File: config.mk
export PLATFORM = ihp-sg13g2
export DESIGN_NAME = cfg_word_sequencer_flat
export DESIGN_NICKNAME = d
export VERILOG_FILES = /design/src/rtl/cfg_word_sequencer_pkg.sv /design/src/rtl/cfg_word_sequencer_if.sv /design/src/rtl/cfg_word_fifo.sv /design/src/rtl/cfg_word_sequencer.sv /design/src/flat_wrapper.sv
export SDC_FILE = /design/constraint.sdc
export NUM_CORES = 1
export LEC_CHECK = 0
export BUFFER_PORTS_ARGS = -buffer_cell sg13g2_buf_2
export CORE_ASPECT_RATIO = 1.1
export CORE_UTILIZATION = 59
export DETAILED_ROUTE_END_ITERATION = 10
export PLACE_DENSITY = 0.86
export SLEW_MARGIN = 20
export SYNTH_ARGS = -nofsm -noshare
export SYNTH_HDL_FRONTEND = slang
export SYNTH_SLANG_ARGS = --single-unit
File: constraint.sdc
create_clock -name clock_20 -period 1.3 [get_ports clock_20]
set_clock_uncertainty 0.05 [all_clocks]
set_input_delay 0.195 -clock clock_20 [delete_from_list [all_inputs] [get_ports clock_20]]
set_output_delay 0.195 -clock clock_20 [all_outputs]
set_load 0.03 [all_outputs]
File: src/rtl/cfg_word_sequencer_pkg.sv
// -----------------------------------------------------------------------------
// cfg_seq_pkg
// Shared definitions for the configuration-word sequencer that feeds the
// sensor SPI register uploader: word field widths, register address map,
// the default word shown when nothing is queued, and a word-packing helper.
// -----------------------------------------------------------------------------
package cfg_seq_pkg;

  localparam int CFG_ADDR_W = 4;
  localparam int CFG_DATA_W = 12;
  localparam int CFG_WORD_W = CFG_ADDR_W + CFG_DATA_W;

  // Sensor register address map (upper nibble of a configuration word).
  localparam logic [CFG_ADDR_W-1:0] SEQUENCER   = 4'h0;
  localparam logic [CFG_ADDR_W-1:0] START1      = 4'h1;
  localparam logic [CFG_ADDR_W-1:0] START2      = 4'h2;
  localparam logic [CFG_ADDR_W-1:0] START3      = 4'h3;
  localparam logic [CFG_ADDR_W-1:0] RES1_LENGTH = 4'h4;
  localparam logic [CFG_ADDR_W-1:0] RES2_TIMER  = 4'h5;
  localparam logic [CFG_ADDR_W-1:0] RES3_TIMER  = 4'h6;
  localparam logic [CFG_ADDR_W-1:0] FT_TIMER    = 4'h7;

  // Packs an address and a data field into one upload word.
  function automatic logic [CFG_WORD_W-1:0] cfg_word(
    input logic [CFG_ADDR_W-1:0] addr,
    input logic [CFG_DATA_W-1:0] data
  );
    return {addr, data};
  endfunction

  // Sequencer register in slave mode: harmless when rewritten every gap.
  localparam logic [CFG_WORD_W-1:0] CFG_IDLE_WORD = {SEQUENCER, 12'h028};

endpackage

File: src/rtl/cfg_word_sequencer_if.sv
// -----------------------------------------------------------------------------
// cfg_word_sequencer_if
// Host-side word write channel into the sequencer.
//   wr_valid : host presents a word this cycle (one word per cycle max)
//   wr_data  : {addr[3:0], data[11:0]}
//   wr_ready : sequencer can accept a word (FIFO not full)
// Handshake: a word transfers on every clock edge where wr_valid is high and
// wr_ready is high. A word offered while wr_ready is low is dropped (not
// stalled) and flagged by the sticky overflow output; the host is expected
// to watch wr_ready rather than hold wr_valid.
// -----------------------------------------------------------------------------
interface cfg_word_sequencer_if;
  import cfg_seq_pkg::*;

  logic                  wr_valid;
  logic [CFG_WORD_W-1:0] wr_data;
  logic                  wr_ready;

  modport master (output wr_valid, output wr_data, input wr_ready);
  modport slave  (input wr_valid, input wr_data, output wr_ready);
endinterface

File: src/rtl/cfg_word_fifo.sv
// -----------------------------------------------------------------------------
// cfg_word_fifo
// Synchronous word FIFO, DEPTH entries (power of two).
// Ports:
//   clk, rst      : clock, synchronous active-high reset
//   i_push/i_data : write request (ignored when full)
//   i_pop         : pop request (ignored when empty)
//   o_next_head   : head as it will be after this cycle's pop, read
//                   combinationally from the registered read pointer
//   o_count       : words held
//   o_full        : registered full flag
//   o_empty       : count is zero
// -----------------------------------------------------------------------------
module cfg_word_fifo
  import cfg_seq_pkg::*;
#(
  parameter int DEPTH = 8
) (
  input  logic                     clk,
  input  logic                     rst,
  input  logic                     i_push,
  input  logic [CFG_WORD_W-1:0]    i_data,
  input  logic                     i_pop,
  output logic [CFG_WORD_W-1:0]    o_next_head,
  output logic [$clog2(DEPTH):0]   o_count,
  output logic                     o_full,
  output logic                     o_empty
);

  localparam int AW = $clog2(DEPTH);
  localparam int unsigned DEPTH_U = DEPTH;
  localparam logic [AW:0] FULL_CNT = DEPTH_U[AW:0];

  logic [CFG_WORD_W-1:0] r_mem [DEPTH];
  logic [AW-1:0]         r_wr_ptr;
  logic [AW-1:0]         r_rd_ptr;
  logic [AW:0]           r_count;
  logic                  r_full;

  logic        w_push;
  logic        w_pop;
  logic [AW:0] w_count_nxt;
  logic [AW-1:0] w_rd_sel;

  assign w_push = i_push && !r_full;
  assign w_pop  = i_pop && (r_count != '0);

  always_comb begin
    w_count_nxt = r_count;
    if (w_push && !w_pop) w_count_nxt = r_count + 1'b1;
    if (!w_push && w_pop) w_count_nxt = r_count - 1'b1;
  end

  // Pointers wrap naturally because DEPTH is a power of two.
  assign w_rd_sel    = r_rd_ptr + AW'(w_pop);
  assign o_next_head = r_mem[w_rd_sel];
  assign o_count     = r_count;
  assign o_full      = r_full;
  assign o_empty     = (r_count == '0);

  always_ff @(posedge clk) begin
    if (w_push) r_mem[r_wr_ptr] <= i_data;
  end

  always_ff @(posedge clk) begin
    if (rst) begin
      r_wr_ptr <= '0;
      r_rd_ptr <= '0;
      r_count  <= '0;
      r_full   <= 1'b0;
    end else begin
      if (w_push) r_wr_ptr <= r_wr_ptr + 1'b1;
      if (w_pop)  r_rd_ptr <= r_rd_ptr + 1'b1;
      r_count <= w_count_nxt;
      r_full  <= (w_count_nxt == FULL_CNT);
    end
  end

endmodule

File: src/rtl/cfg_word_sequencer.sv
// -----------------------------------------------------------------------------
// cfg_word_sequencer
// Buffers host configuration words and presents one per inter-frame gap to
// the SPI register uploader, together with the NDR frame index cNDR.
// All presentation changes happen one cycle after a frame-start event (rising
// edge of the synchronized fval), so advalue/cNDR are stable for the gap.
// Ports:
//   clock_20, reset   : 20 MHz clock, synchronous active-high reset
//   wr (slave)        : host word channel (wr_valid / wr_data / wr_ready)
//   ndr_en, ndr_len   : NDR cycle enable and length (0 treated as 1)
//   fval              : asynchronous sensor frame-valid
//   advalue, cNDR     : word and NDR index for the uploader
//   pending, overflow : words held, sticky dropped-write flag
// Build option: CFG_SEQ_NDR_EN builds the NDR counter; without it cNDR is 0,
// ndr_en/ndr_len are ignored and every frame start may pop and show a word.
// -----------------------------------------------------------------------------
module cfg_word_sequencer
  import cfg_seq_pkg::*;
#(
  parameter int                    DEPTH     = 8,
  parameter logic [CFG_WORD_W-1:0] IDLE_WORD = CFG_IDLE_WORD
) (
  input  logic                     clock_20,
  input  logic                     reset,
  cfg_word_sequencer_if.slave      wr,
  input  logic                     ndr_en,
  input  logic [7:0]               ndr_len,
  input  logic                     fval,
  output logic [CFG_WORD_W-1:0]    advalue,
  output logic [7:0]               cNDR,
  output logic [$clog2(DEPTH):0]   pending,
  output logic                     overflow
);

  localparam int CW = $clog2(DEPTH) + 1;

  // fval synchronizer, previous-value flop and registered frame-start pulse.
  logic r_fval_s1;
  logic r_fval_s2;
  logic r_fval_prev;
  logic r_evt;

  logic [CFG_WORD_W-1:0] r_advalue;
  logic                  r_shown_valid;
  logic                  r_overflow;

  logic [CFG_WORD_W-1:0] w_next_head;
  logic [CW-1:0]         w_count;
  logic                  w_full;
  logic                  w_empty;
  logic                  w_push;
  logic                  w_pop;
  logic                  w_has_next;
  logic [7:0]            w_next_cndr;

  // The shown word was uploaded during the gap that just ended.
  assign w_push = wr.wr_valid;
  assign w_pop  = r_evt && r_shown_valid;

  // Count after this event's pop; a word pushed in the same cycle is not
  // counted, so it is first shown at the following event.
  assign w_has_next = w_pop ? (w_count > CW'(1)) : !w_empty;

  cfg_word_fifo #(.DEPTH(DEPTH)) u_fifo (
    .clk         (clock_20),
    .rst         (reset),
    .i_push      (w_push),
    .i_data      (wr.wr_data),
    .i_pop       (w_pop),
    .o_next_head (w_next_head),
    .o_count     (w_count),
    .o_full      (w_full),
    .o_empty     (w_empty)
  );

`ifdef CFG_SEQ_NDR_EN
  logic [7:0] r_cndr;
  logic [7:0] w_ndr_max;

  assign w_ndr_max = (ndr_len == 8'd0) ? 8'd1 : ndr_len;

  // Wrap at max(ndr_len,1); a shrunk ndr_len or a dropped ndr_en restarts at 0.
  always_comb begin
    w_next_cndr = 8'd0;
    if (ndr_en && (r_cndr < w_ndr_max)) w_next_cndr = r_cndr + 8'd1;
  end

  always_ff @(posedge clock_20) begin
    if (reset)      r_cndr <= 8'd0;
    else if (r_evt) r_cndr <= w_next_cndr;
  end

  assign cNDR = r_cndr;
`else
  logic w_unused_ndr;
  assign w_unused_ndr = ^{ndr_en, ndr_len};
  assign w_next_cndr  = 8'd0;
  assign cNDR         = 8'd0;
`endif

  always_ff @(posedge clock_20) begin
    if (reset) begin
      // Synchronizer resets high so an fval already high creates no edge.
      r_fval_s1     <= 1'b1;
      r_fval_s2     <= 1'b1;
      r_fval_prev   <= 1'b1;
      r_evt         <= 1'b0;
      r_advalue     <= IDLE_WORD;
      r_shown_valid <= 1'b0;
      r_overflow    <= 1'b0;
    end else begin
      r_fval_s1   <= fval;
      r_fval_s2   <= r_fval_s1;
      r_fval_prev <= r_fval_s2;
      r_evt       <= r_fval_s2 && !r_fval_prev;

      if (wr.wr_valid && w_full) r_overflow <= 1'b1;

      if (r_evt) begin
        if ((w_next_cndr == 8'd0) && w_has_next) begin
          r_advalue     <= w_next_head;
          r_shown_valid <= 1'b1;
        end else begin
          r_advalue     <= IDLE_WORD;
          r_shown_valid <= 1'b0;
        end
      end
    end
  end

  assign wr.wr_ready = !w_full;
  assign advalue     = r_advalue;
  assign pending     = w_count;
  assign overflow    = r_overflow;

endmodule

File: src/flat_wrapper.sv
// flat-port wrapper written by rule: the top's interface ports become plain ports
module cfg_word_sequencer_flat import cfg_seq_pkg::*;
#(
  parameter int                    DEPTH     = 8,
  parameter logic [CFG_WORD_W-1:0] IDLE_WORD = CFG_IDLE_WORD
)
  (clock_20, reset, ndr_en, ndr_len, fval, advalue, cNDR, pending, overflow, wr_wr_valid, wr_wr_data, wr_wr_ready);
  cfg_word_sequencer_if wr_i ();
  input  logic clock_20;
  input  logic reset;
  input  logic ndr_en;
  input  logic [7:0] ndr_len;
  input  logic fval;
  output logic [CFG_WORD_W-1:0] advalue;
  output logic [7:0] cNDR;
  output logic [$clog2(DEPTH):0] pending;
  output logic overflow;
  input wire logic [$bits(wr_i.wr_valid)-1:0] wr_wr_valid;
  input wire logic [$bits(wr_i.wr_data)-1:0] wr_wr_data;
  output wire logic [$bits(wr_i.wr_ready)-1:0] wr_wr_ready;
  assign wr_i.wr_valid = wr_wr_valid;
  assign wr_i.wr_data = wr_wr_data;
  assign wr_wr_ready = wr_i.wr_ready;
  cfg_word_sequencer #(.DEPTH(DEPTH), .IDLE_WORD(IDLE_WORD)) u_core (.clock_20(clock_20), .reset(reset), .wr(wr_i), .ndr_en(ndr_en), .ndr_len(ndr_len), .fval(fval), .advalue(advalue), .cNDR(cNDR), .pending(pending), .overflow(overflow));
endmodule
==> flow_metrics.py, run 1 <==
metrics = {
    "grt": {
        "grt_pass1_wl_um": 43900,
        "gr-total-overflow": 0,
        "grt_start_max_net_pins": 17,
        "first_global_vias": 6096,
        "antenna_found_initial": 0,
        "grt_usage_pct": 10.7,
    },
    "sta": {
        "worstMarginPinSlew_ps": 238,
        "setup_ws_ps": -125,
        "finalMaxSlewViolations": 0,
        "hold_viol": 0,
        "min_period_ps": 1430,
        "rsz0062_at_grt": "true",
        "final-setup-viol-count": 15,
        "slew_headroom_pct": 90.5,
        "holdWs_ps": 25.5,
        "fin_crit_sh_pct": 110,
        "fanout_violations": 1,
        "timing.fmax_ghz": 0.702,
    },
    "finish": {
        "utilization_pct": 75.7,
        "layout-drive-gt1-share_pct": 16.5,
        "finalNonFillerCells": 981,
        "fin_nets": 1010,
        "diodes": 0,
        "area_growth_pct": 26.6,
    },
    "worst_setup_path": {
        "critPathTopFamily": "buffers and inverters",
        "worstPathArrival_ps": 1600,
        "reg2reg_slack_ps": -130,
        "critPathBufInv": 4,
        "crit_path_frequent_cell": "buf_2",
        "worstPathMaxFanout": 3,
        "r2r_cells": 9,
        "startpoint_type": "flop",
        "cp_cell_sequence": "nand4_1 -> buf_2 -> or3_2 -> buf_8 -> buf_1 -> buf_2 -> a21oi_2 -> o21ai_1 -> a221oi_1",
        "slowest_delay_ps": 210,
        "reg2reg_from": "u_core.r_shown_valid",
        "r2r_end": "u_core.advalue[14]",
        "crit_path_end_kind": "flop",
        "critPathSlowestCell": "or3_2",
        "critPathKind": "flop to flop",
        "required_ps": 1470,
    },
    "clock_network": {
        "insertion_delay_ps": 380,
        "path_clk_slew_ps": 30,
        "cts.sinks": 161,
        "cts_tree": "done",
        "htree_levels": 5,
        "ctsRootBufferMaster": "buf_8",
        "numCtsBuffers": 49,
        "cts_max_path_buffers": 3,
    },
    "run_status": {
        "violations": "fanout limit, setup timing",
        "status": "finished, violations left",
    },
    "synthesis": {
        "synth_flop_cell": "dfrbpq_1",
        "avgSynthCellArea_sq_um": 21.3,
        "ys_seq_area_share_pct": 54.6,
        "syn-instance-count": 678,
        "ys.warnings.count": 1,
        "synth_area_sq_um": 14500,
        "synth-seq-cells": 161,
        "ys_types": 34,
    },
    "floorplanning": {
        "fp-row-count": 43,
        "initial_core_util_pct": 59.8,
        "coreArea_sq_um": 24200,
        "die_y_um": 199,
        "die_width_um": 184,
        "dieArea_sq_um": 36700,
        "nWellTaps": 0,
        "ios": 59,
    },
    "power": {
        "combPwrFrac_pct": 9.2,
        "switchingPower_uw": 2550,
        "p_per_area_nw_per_um2": 801,
        "peakVddDrop_v": 0.0204,
        "leakagePower_uw": 0.535,
        "swShare_pct": 17.4,
        "p_int_uw": 12100,
        "seqPwrFrac_pct": 54.5,
        "p_total_uw": 14700,
        "clockPowerShare_pct": 36.4,
    },
    "detailed_routing": {
        "wl_metal3_um": 11700,
        "drc": 0,
        "via_per_inst": 6.14,
        "first_pass_iters": 5,
        "wl_per_cell_um": 29.5,
        "vias": 6026,
        "totalWireLength_um": 28900,
        "initialDrtViolationCount": 424,
        "wl_metal4_um": 2020,
        "ant_nets": 0,
        "wl_metal2_um": 15200,
    },
    "placed_design": {
        "dp_hpwl_um": 18900,
        "place.port_buffers": 41,
        "placedCellCount": 897,
        "gp_congestion": 0.463,
    },
    "worst_hold_path": {
        "min-delay-start": "wr_wr_data[0]",
        "hold_depth": 3,
        "holdPathEnd": "u_core.u_fifo.r_mem[4][0]",
        "hp-class": "primary input to flop",
    },
    "flow_run": {
        "maxCapViolCount": 0,
    },
}
## metal layers
layer	up-vias	track usage, %	part of all wire [%]
Metal1	2978	-	-
Metal2	2746	27.8	52
Metal3	296	15.5	40
Metal4	6	0.821	7.0
Metal5	-	0	0.11
## state kept, by name, summed over array words and instances (netlist names)
name,cells
u_core.r_fval_s2,1
u_core.r_fval_prev,1
u_core.r_shown_valid,1
u_core.u_fifo.r_mem,128
u_core.overflow,1
u_core.r_evt,1
u_core.advalue,16
u_core.u_fifo.r_wr_ptr,3
u_core.u_fifo.r_rd_ptr,3
u_core.u_fifo.o_count,4
u_core.r_fval_s1,1
u_core.u_fifo.o_full,1
## power by group through the flow
stage	sequential, uW	combinational [uW]	clock [uW]
2_1_floorplan	7920	994	0
3_5_place_dp	8010	1210	0
4_1_cts	7980	1270	5340
6_report	7980	1340	5330
3_3_place_gp	7980	1180	0
5_1_grt	8040	1450	5570
## Yosys cell counts (5+ instances only)
master / instances / share of area (%)
dfrbpq_1: 161 / 55
mux2_1: 128 / 16
a21oi_1: 56 / 3.5
buf_1: 38 / 1.9
nand2_1: 34 / 1.7
o21ai_1: 33 / 2.1
nor2_1: 28 / 1.4
buf_2: 21 / 1.3
inv_1: 21 / 0.79
mux4_1: 20 / 5.3
nand2b_1: 19 / 1.2
a22oi_1: 16 / 1.2
and3_1: 16 / 1.4
nor2b_1: 15 / 0.94
a221oi_1: 14 / 1.4
buf_4: 13 / 1.3
nor3_1: 7 / 0.44
xnor2_1: 6 / 0.60
buf_8: 5 / 0.82
## cells by family (layout without fill, tap and decap cells)
family                 after synthesis  in the layout  share of synthesized area, %
AO/OA/AOI/OAI                      119            119                          8.19
XOR/XNOR                             6              6                         0.602
buffers and inverters               98            234                          6.14
flip-flops                         161            161                          54.6
multiplexers                       148            148                          21.3
other                                2            169                         0.100
AND/OR/NAND/NOR                    144            144                          9.07
## tightest hold or removal path, stage by stage
cell and delay (ps):
buf_2 110, nand2_1 50, o21ai_1 50
## worst max path at each step
stage | depth (start not counted) | slack (ps) | start | end
3_5_place_dp | 8 | -80 | wr_wr_valid | u_core.u_fifo.r_mem[4][11]
6_report | 9 | -130 | u_core.r_shown_valid | u_core.advalue[14]
2_1_floorplan | 7 | 1 | u_core.u_fifo.o_count[3] | u_core.u_fifo.r_rd_ptr[0]
5_1_grt | 9 | -180 | u_core.r_evt | u_core.advalue[14]
4_1_cts | 8 | -30 | u_core.u_fifo.o_count[2] | u_core.advalue[14]
3_3_place_gp | 6 | -30 | wr_wr_valid | u_core.u_fifo.r_mem[5][11]
## layout make-up
type | instances | area, sq um
Clock buffer | 50 | 1510
Clock inverter | 1 | 5.44
Fill cell | 864 | 5880
Inverter | 21 | 114
Multi-Input combinational cell | 417 | 5710
Sequential cell | 161 | 7890
Tie cell | 169 | 1230
Timing Repair Buffer | 162 | 1850
## metrics by stage
step           TNS, ps  setup slack, ps  instance area (sq um)
2_1_floorplan        0            0.965                  15700
3_3_place_gp      -115            -28.5                  16300
3_5_place_dp     -1210            -76.7                  16300
4_1_cts           -152            -27.7                  18100
5_1_grt          -2570             -184                  18300
6_report          -887             -125                  18300
## timing repair
action / in CTS / in global routing
hold buffers: 11 / 5
setup buffers: 6 / 11
endpoints found under the setup margin: 14 / 46
gates cloned: 0 / 0
pin swaps: 15 / 13
hold endpoints to repair: 12 / 28
resized for setup: 8 / 16
## layout by cell type, fill, tap and decap left out, drive strengths merged
master / instances
buf: 196
tiehi: 161
dfrbpq: 161
mux2: 128
a21oi: 56
nand2: 35
o21ai: 33
nor2: 29
inv: 22
mux4: 20
nand2b: 19
and3: 16
a22oi: 16
dlygate4sd3: 16
nor2b: 16
a221oi: 14
tielo: 8
nor3: 8
xnor2: 6
nand3: 4
or3: 4
nand4: 3
and2: 3
or2: 3
nor4: 2
or4: 1
and4: 1
Note: power is estimated with default switching activity, not from simulation.
==> run 2: changes to the inputs <==
--- a/config.mk
+++ b/config.mk
@@ -8,6 +8,7 @@
 export BUFFER_PORTS_ARGS = -buffer_cell sg13g2_buf_2
 export CORE_ASPECT_RATIO = 1.1
 export CORE_UTILIZATION = 59
+export CTS_BUF_LIST = sg13g2_buf_2 sg13g2_buf_4 sg13g2_buf_8
 export DETAILED_ROUTE_END_ITERATION = 10
 export PLACE_DENSITY = 0.86
 export SLEW_MARGIN = 20
==> run 2 against run 1 <==
The flow still finishes with violations (fanout limit, setup timing). Register-to-register slack better by 40 ps. Global-route usage is 0.34 points lower. Via count is 1.4% lower. Utilization is 2.4 points lower. Clock-buffer cell count stayed put. Total power is 7.6% lower. Highest routed layer is now Metal4. Sequential power hardly changed. Critical endpoint unchanged. First-iteration DRC count is 8.3% lower.
==> flow_metrics.py, run 2 (synthesized netlist as in run 1, its figures left out) <==
metrics = {
    "run_status": {
        "status": "finished, violations left",
        "violations": "fanout limit, setup timing",
    },
    "detailed_routing": {
        "initialDrtViolationCount": 389,
        "drc": 0,
        "via_per_inst": 6.15,
        "wl_per_cell_um": 28.7,
        "ant_nets": 0,
        "first_pass_iters": 5,
        "vias": 5939,
        "totalWireLength_um": 27700,
    },
    "finish": {
        "fin_nets": 995,
        "finalNonFillerCells": 966,
        "diodes": 0,
        "layout_commonest_cell": "tiehi",
        "area_growth_pct": 22.6,
        "layout-drive-gt1-share_pct": 17.2,
        "final_cell_mix": "161 x tiehi, 156 x dfrbpq_1, 128 x mux2_1",
        "top_register": "u_core.u_fifo.r_mem",
        "largest_reg_flops": 128,
    },
    "floorplanning": {
        "die_y_um": 199,
        "nWellTaps": 0,
        "die_width_um": 184,
        "fp-row-count": 43,
        "dieArea_sq_um": 36700,
        "initial_core_util_pct": 59.8,
        "coreArea_sq_um": 24200,
        "ios": 59,
    },
    "sta": {
        "finalMaxSlewViolations": 0,
        "min_period_ps": 1390,
        "timing.fmax_ghz": 0.720,
        "setup_ws_ps": -89.8,
        "worstMarginPinSlew_ps": 205,
        "fanout_violations": 1,
        "rsz0062_at_grt": "true",
        "slew_headroom_pct": 91.8,
        "fin_crit_sh_pct": 107,
        "final-setup-viol-count": 9,
        "holdWs_ps": 37.4,
        "hold_viol": 0,
        "setup-tns-final_ps": -280,
    },
    "power": {
        "switchingPower_uw": 2350,
        "clockPowerShare_pct": 31.5,
        "p_int_uw": 11200,
        "p_total_uw": 13500,
        "seqPwrFrac_pct": 58.9,
        "leakagePower_uw": 0.552,
        "combPwrFrac_pct": 9.5,
        "p_per_area_nw_per_um2": 764,
        "swShare_pct": 17.3,
        "peakVddDrop_v": 0.00709,
    },
    "worst_setup_path": {
        "worstSetupStartpoint": "u_core.u_fifo.o_count[3]",
        "startpoint_type": "flop",
        "r2r_end": "u_core.advalue[14]",
        "r2r_cells": 8,
        "reg2reg_from": "u_core.u_fifo.o_count[3]",
        "worstPathArrival_ps": 1500,
        "cp-endpoint": "u_core.advalue[14]",
        "critPathKind": "flop to flop",
        "required_ps": 1410,
        "worstPathMaxFanout": 4,
        "reg2reg_slack_ps": -90,
        "crit_path_end_kind": "flop",
    },
    "clock_network": {
        "cts.sinks": 161,
        "ctsRootBufferMaster": "buf_8",
        "htree_levels": 5,
        "numCtsBuffers": 49,
        "path_clk_slew_ps": 30,
        "cts_max_path_buffers": 3,
        "cts_tree": "done",
        "insertion_delay_ps": 310,
    },
    "placed_design": {
        "gp_congestion": 0.463,
        "place.port_buffers": 41,
        "dp_hpwl_um": 18900,
        "placedCellCount": 897,
    },
    "grt": {
        "busiest_layer": "Metal2",
        "gr-usage-metal3_pct": 15.3,
        "gr-total-overflow": 0,
        "grt_pass1_wl_um": 42600,
        "grt_start_max_net_pins": 17,
        "grt_usage_pct": 10.3,
        "grt_use_metal2_pct": 26.8,
        "antenna_found_initial": 0,
        "grtUsagemetal4_pct": 0.625,
        "first_global_vias": 6058,
    },
    "worst_hold_path": {
        "hp-class": "primary input to flop",
    },
    "flow_run": {
        "maxCapViolCount": 0,
    },
}
-- run 2: timing repair --
item | CTS | global route
setup buffers | 7 | 11
resized for setup | 10 | 21
endpoints found under the setup margin | 14 | 36
pin swaps | 11 | 18
hold endpoints to repair | 1 | 0
hold buffers | 1 | 0
-- run 2: worst min path at each step --
stage	start	end	slack, ps	cells after the start
floorplan	u_core.r_fval_prev	u_core.r_evt	170	1
global placement	u_core.r_fval_prev	u_core.r_evt	180	1
detailed placement	u_core.r_fval_prev	u_core.r_evt	180	1
CTS	reset	u_core.advalue[4]	10	2
global route	reset	u_core.advalue[4]	20	2
finish	reset	u_core.advalue[4]	40	2
-- run 2: stage by stage --
stage | worst slack (ps) | utilization (%) | instance area (sq um)
final | -89.8 | 73.3 | 17700
after global routing | -171 | 73.3 | 17700
after CTS | -14.8 | 72.6 | 17600
after detailed placement | -76.7 | 67.2 | 16300
after global placement | -28.5 | 67.2 | 16300
after floorplan | 0.965 | - | 15700
-- run 2: power groups by stage --
stage / clock, uW / combinational (uW) / sequential (uW)
floorplan: 0 / 994 / 7920
global placement: 0 / 1180 / 7980
detailed placement: 0 / 1210 / 8010
CTS: 4300 / 1250 / 7980
global route: 4520 / 1400 / 8030
finish: 4270 / 1290 / 7980
-- run 2: cell type report --
type | instances | area (sq um)
multi-input combinational | 417 | 5720
clock buffer | 50 | 1160
inverter | 21 | 114
tie | 169 | 1230
sequential | 161 | 7900
clock inverter | 1 | 5.44
fill | 919 | 6470
timing repair buffer | 147 | 1590
-- run 2: per-layer routing --
metal	wire (um)	up-vias
Metal1	-	2950
Metal2	14300	2715
Metal3	11600	274
Metal4	1870	0
Metal5	0	-
-- run 2: worst max-delay path, cell delays in order (launching register included) --
cell and delay, ps:
dfrbpq_2 190, nor4_2 140, buf_2 130, o21ai_1 110, buf_2 130, buf_2 100
a21oi_1 100, o21ai_1 120, a221oi_1 170
==> run 3: changes to the inputs <==
--- a/config.mk
+++ b/config.mk
@@ -11,7 +11,9 @@
 export CTS_BUF_LIST = sg13g2_buf_2 sg13g2_buf_4 sg13g2_buf_8
 export DETAILED_ROUTE_END_ITERATION = 10
 export PLACE_DENSITY = 0.86
+export SETUP_SLACK_MARGIN = 0.4
 export SLEW_MARGIN = 20
 export SYNTH_ARGS = -nofsm -noshare
 export SYNTH_HDL_FRONTEND = slang
+export SYNTH_HIERARCHICAL = 1
 export SYNTH_SLANG_ARGS = --single-unit
==> run 3 against run 2 <==
The flow still finishes with violations (fanout limit, setup timing). Worst hold slack got worse by 19 ps. Sequential cell count stayed put. Global-route usage up 1.0 points. Cell count increased by 12%. Non-clock buffer count is 91 higher. Clock-buffer cell count is 1 lower. Critical path type unchanged. Largest cell class unchanged. Largest power group unchanged. Highest routed layer is now Metal5.
==> flow_metrics.py, run 3 <==
metrics = {
    "synthesis": {
        "syn-instance-count": 716,
        "synth_xor_xnor_area_share_pct": 0.764,
        "synth.top_cell.area_share_pct": 51.9,
        "synth_flop_cell": "dfrbpq_1",
        "ys_types": 35,
        "ys.warnings.count": 5,
        "synth_comb_area_leader": "multiplexers",
        "synth-seq-cells": 161,
        "synthMuxAreaShare_pct": 21.2,
        "synth_compound_area_share_pct": 7.21,
        "synth_area_sq_um": 15200,
        "synth_top_area_cell": "dfrbpq_1",
        "synth_common_cells": "161 x dfrbpq_1, 144 x mux2_1, 41 x buf_1",
        "ys_top_cells_by_area": "dfrbpq_1 52%, mux2_1 17%, mux4_1 4.0%",
        "yosysMostFrequentCell": "dfrbpq_1",
        "synthSimpleGateAreaFrac_pct": 10.9,
        "avgSynthCellArea_sq_um": 21.2,
        "ys_seq_area_share_pct": 51.9,
    },
    "grt": {
        "antenna_found_initial": 0,
        "grt_pass1_wl_um": 49500,
        "gr-total-overflow": 0,
        "grt_start_max_net_pins": 17,
        "grt_usage_pct": 11.4,
        "first_global_vias": 6785,
    },
    "clock_network": {
        "cts_tree": "done",
        "ctsRootBufferMaster": "buf_8",
        "path_clk_slew_ps": 30,
        "htree_levels": 5,
        "cts.sinks": 161,
        "numCtsBuffers": 49,
        "cts_max_path_buffers": 3,
        "insertion_delay_ps": 300,
    },
    "placed_design": {
        "dp_hpwl_um": 19500,
        "placedCellCount": 983,
        "place.port_buffers": 41,
        "gp_congestion": 0.507,
    },
    "sta": {
        "worstMarginPinSlew_ps": 230,
        "fin_crit_sh_pct": 114,
        "timing.fmax_ghz": 0.674,
        "final-setup-viol-count": 20,
        "holdWs_ps": 18.1,
        "slew_headroom_pct": 90.8,
        "hold_viol": 0,
        "finalMaxSlewViolations": 0,
        "rsz0062_at_grt": "true",
        "fanout_violations": 1,
        "setup_ws_ps": -183,
        "min_period_ps": 1480,
    },
    "detailed_routing": {
        "wl_per_cell_um": 33.6,
        "initialDrtViolationCount": 654,
        "ant_nets": 0,
        "drc": 0,
        "wl_metal4_um": 3210,
        "via_per_inst": 6.54,
        "vias": 7085,
        "first_pass_iters": 5,
        "wl_metal3_um": 14500,
        "wl_metal2_um": 18600,
        "totalWireLength_um": 36400,
    },
    "floorplanning": {
        "initial_core_util_pct": 59.8,
        "fp-row-count": 44,
        "ios": 59,
        "die_y_um": 203,
        "nWellTaps": 0,
        "die_width_um": 188,
        "coreArea_sq_um": 25400,
        "dieArea_sq_um": 38200,
    },
    "finish": {
        "largest_reg_flops": 128,
        "layout-drive-gt1-share_pct": 20.8,
        "diodes": 0,
        "top_register": "u_core/u_fifo/r_mem",
        "fin_nets": 1114,
        "area_growth_pct": 34.1,
        "finalNonFillerCells": 1084,
        "layout_commonest_cell": "tiehi",
        "final_cell_mix": "161 x tiehi, 148 x dfrbpq_1, 144 x mux2_1",
    },
    "worst_setup_path": {
        "crit_path_end_kind": "flop",
        "required_ps": 1440,
        "critPathKind": "flop to flop",
        "startpoint_type": "flop",
        "worstPathArrival_ps": 1620,
        "worstSetupStartpoint": "u_core/u_fifo/o_count[3]",
        "reg2reg_from": "u_core/u_fifo/o_count[3]",
        "worstPathMaxFanout": 7,
    },
    "flow_run": {
        "maxCapViolCount": 0,
    },
    "power": {
        "p_total_uw": 14900,
        "leakagePower_uw": 0.539,
        "peakVddDrop_v": 0.00890,
        "p_per_area_nw_per_um2": 730,
    },
    "worst_hold_path": {
        "hp-class": "primary input to flop",
        "min-delay-start": "reset",
    },
    "run_status": {
        "violations": "fanout limit, setup timing",
        "status": "finished, violations left",
    },
}
run 3: cell count changes after synthesis, sizes merged, moves of 14 or more:
cell,change
a221oi,+20
and3,-16
a21oi,-49
nand2,-31
nand2b,+15
a22oi,-14
a21o,+15
or2,+16
or3,+14
mux2,+16
nor3,+31
run 3: final timing paths:
path                            slack (ps)  cells after the start                 end
worst max-delay path                  -180                     10  u_core/advalue[15]
worst min-delay path                    20                      2     u_core/overflow
worst max register to register        -180                     10  u_core/advalue[15]
worst min register to register         190                      1        u_core/r_evt
run 3: area by class of cell:
| cell class | count | area, sq um |
|---|---|---|
| Clock buffer | 49 | 1160 |
| Clock inverter | 1 | 5.44 |
| Fill cell | 771 | 5020 |
| Inverter | 27 | 205 |
| Multi-Input combinational cell | 439 | 6200 |
| Sequential cell | 161 | 7910 |
| Tie cell | 169 | 1230 |
| Timing Repair Buffer | 238 | 3670 |
run 3: kinds of logic after synthesis:
family,Yosys count
AO/OA/AOI/OAI,94
XOR/XNOR,8
buffers and inverters,113
flip-flops,161
multiplexers,160
other,3
AND/OR/NAND/NOR,177
run 3: worst max-delay path: stages, from the launching register on:
cell,delay (ps)
dfrbpq_1,170
or4_1,250
buf_8,120
inv_16,40
buf_1,70
buf_1,90
nor3_1,70
or3_1,140
a221oi_1,140
nor2b_1,130
a21o_1,110
run 3: layer usage:
metal	part of all wire, %	vias to the layer above	GRT usage [%]
Metal3	40	466	16.7
Metal4	8.8	9	0.537
Metal1	-	3253	-
Metal2	51	3357	29.8
Metal5	0.34	-	0.109
run 3: through the flow:
stage | util [%] | worst slack [ps] | setup TNS (ps) | cell area, sq um
2_1_floorplan | - | -112 | -1250 | 16900
3_3_place_gp | 69.1 | -145 | -1600 | 17500
3_5_place_dp | 69.2 | -340 | -4120 | 17600
4_1_cts | 78.1 | -148 | -1690 | 19800
5_1_grt | 80.2 | -256 | -4400 | 20400
6_report | 80.2 | -183 | -2680 | 20400
run 3: timing repair:
item,in CTS,in global routing
gates resized for setup,95,53
hold endpoints to repair,1,0
endpoints found under the setup margin,159,170
setup buffers,27,23
hold buffers,1,0
pin swaps,35,25
run 3: report_power, final:
group / internal, uW / total, uW / switching [uW]
Clock: 2760 / 4370 / 1610
Combinational: 1200 / 2060 / 862
Sequential: 7950 / 8450 / 494
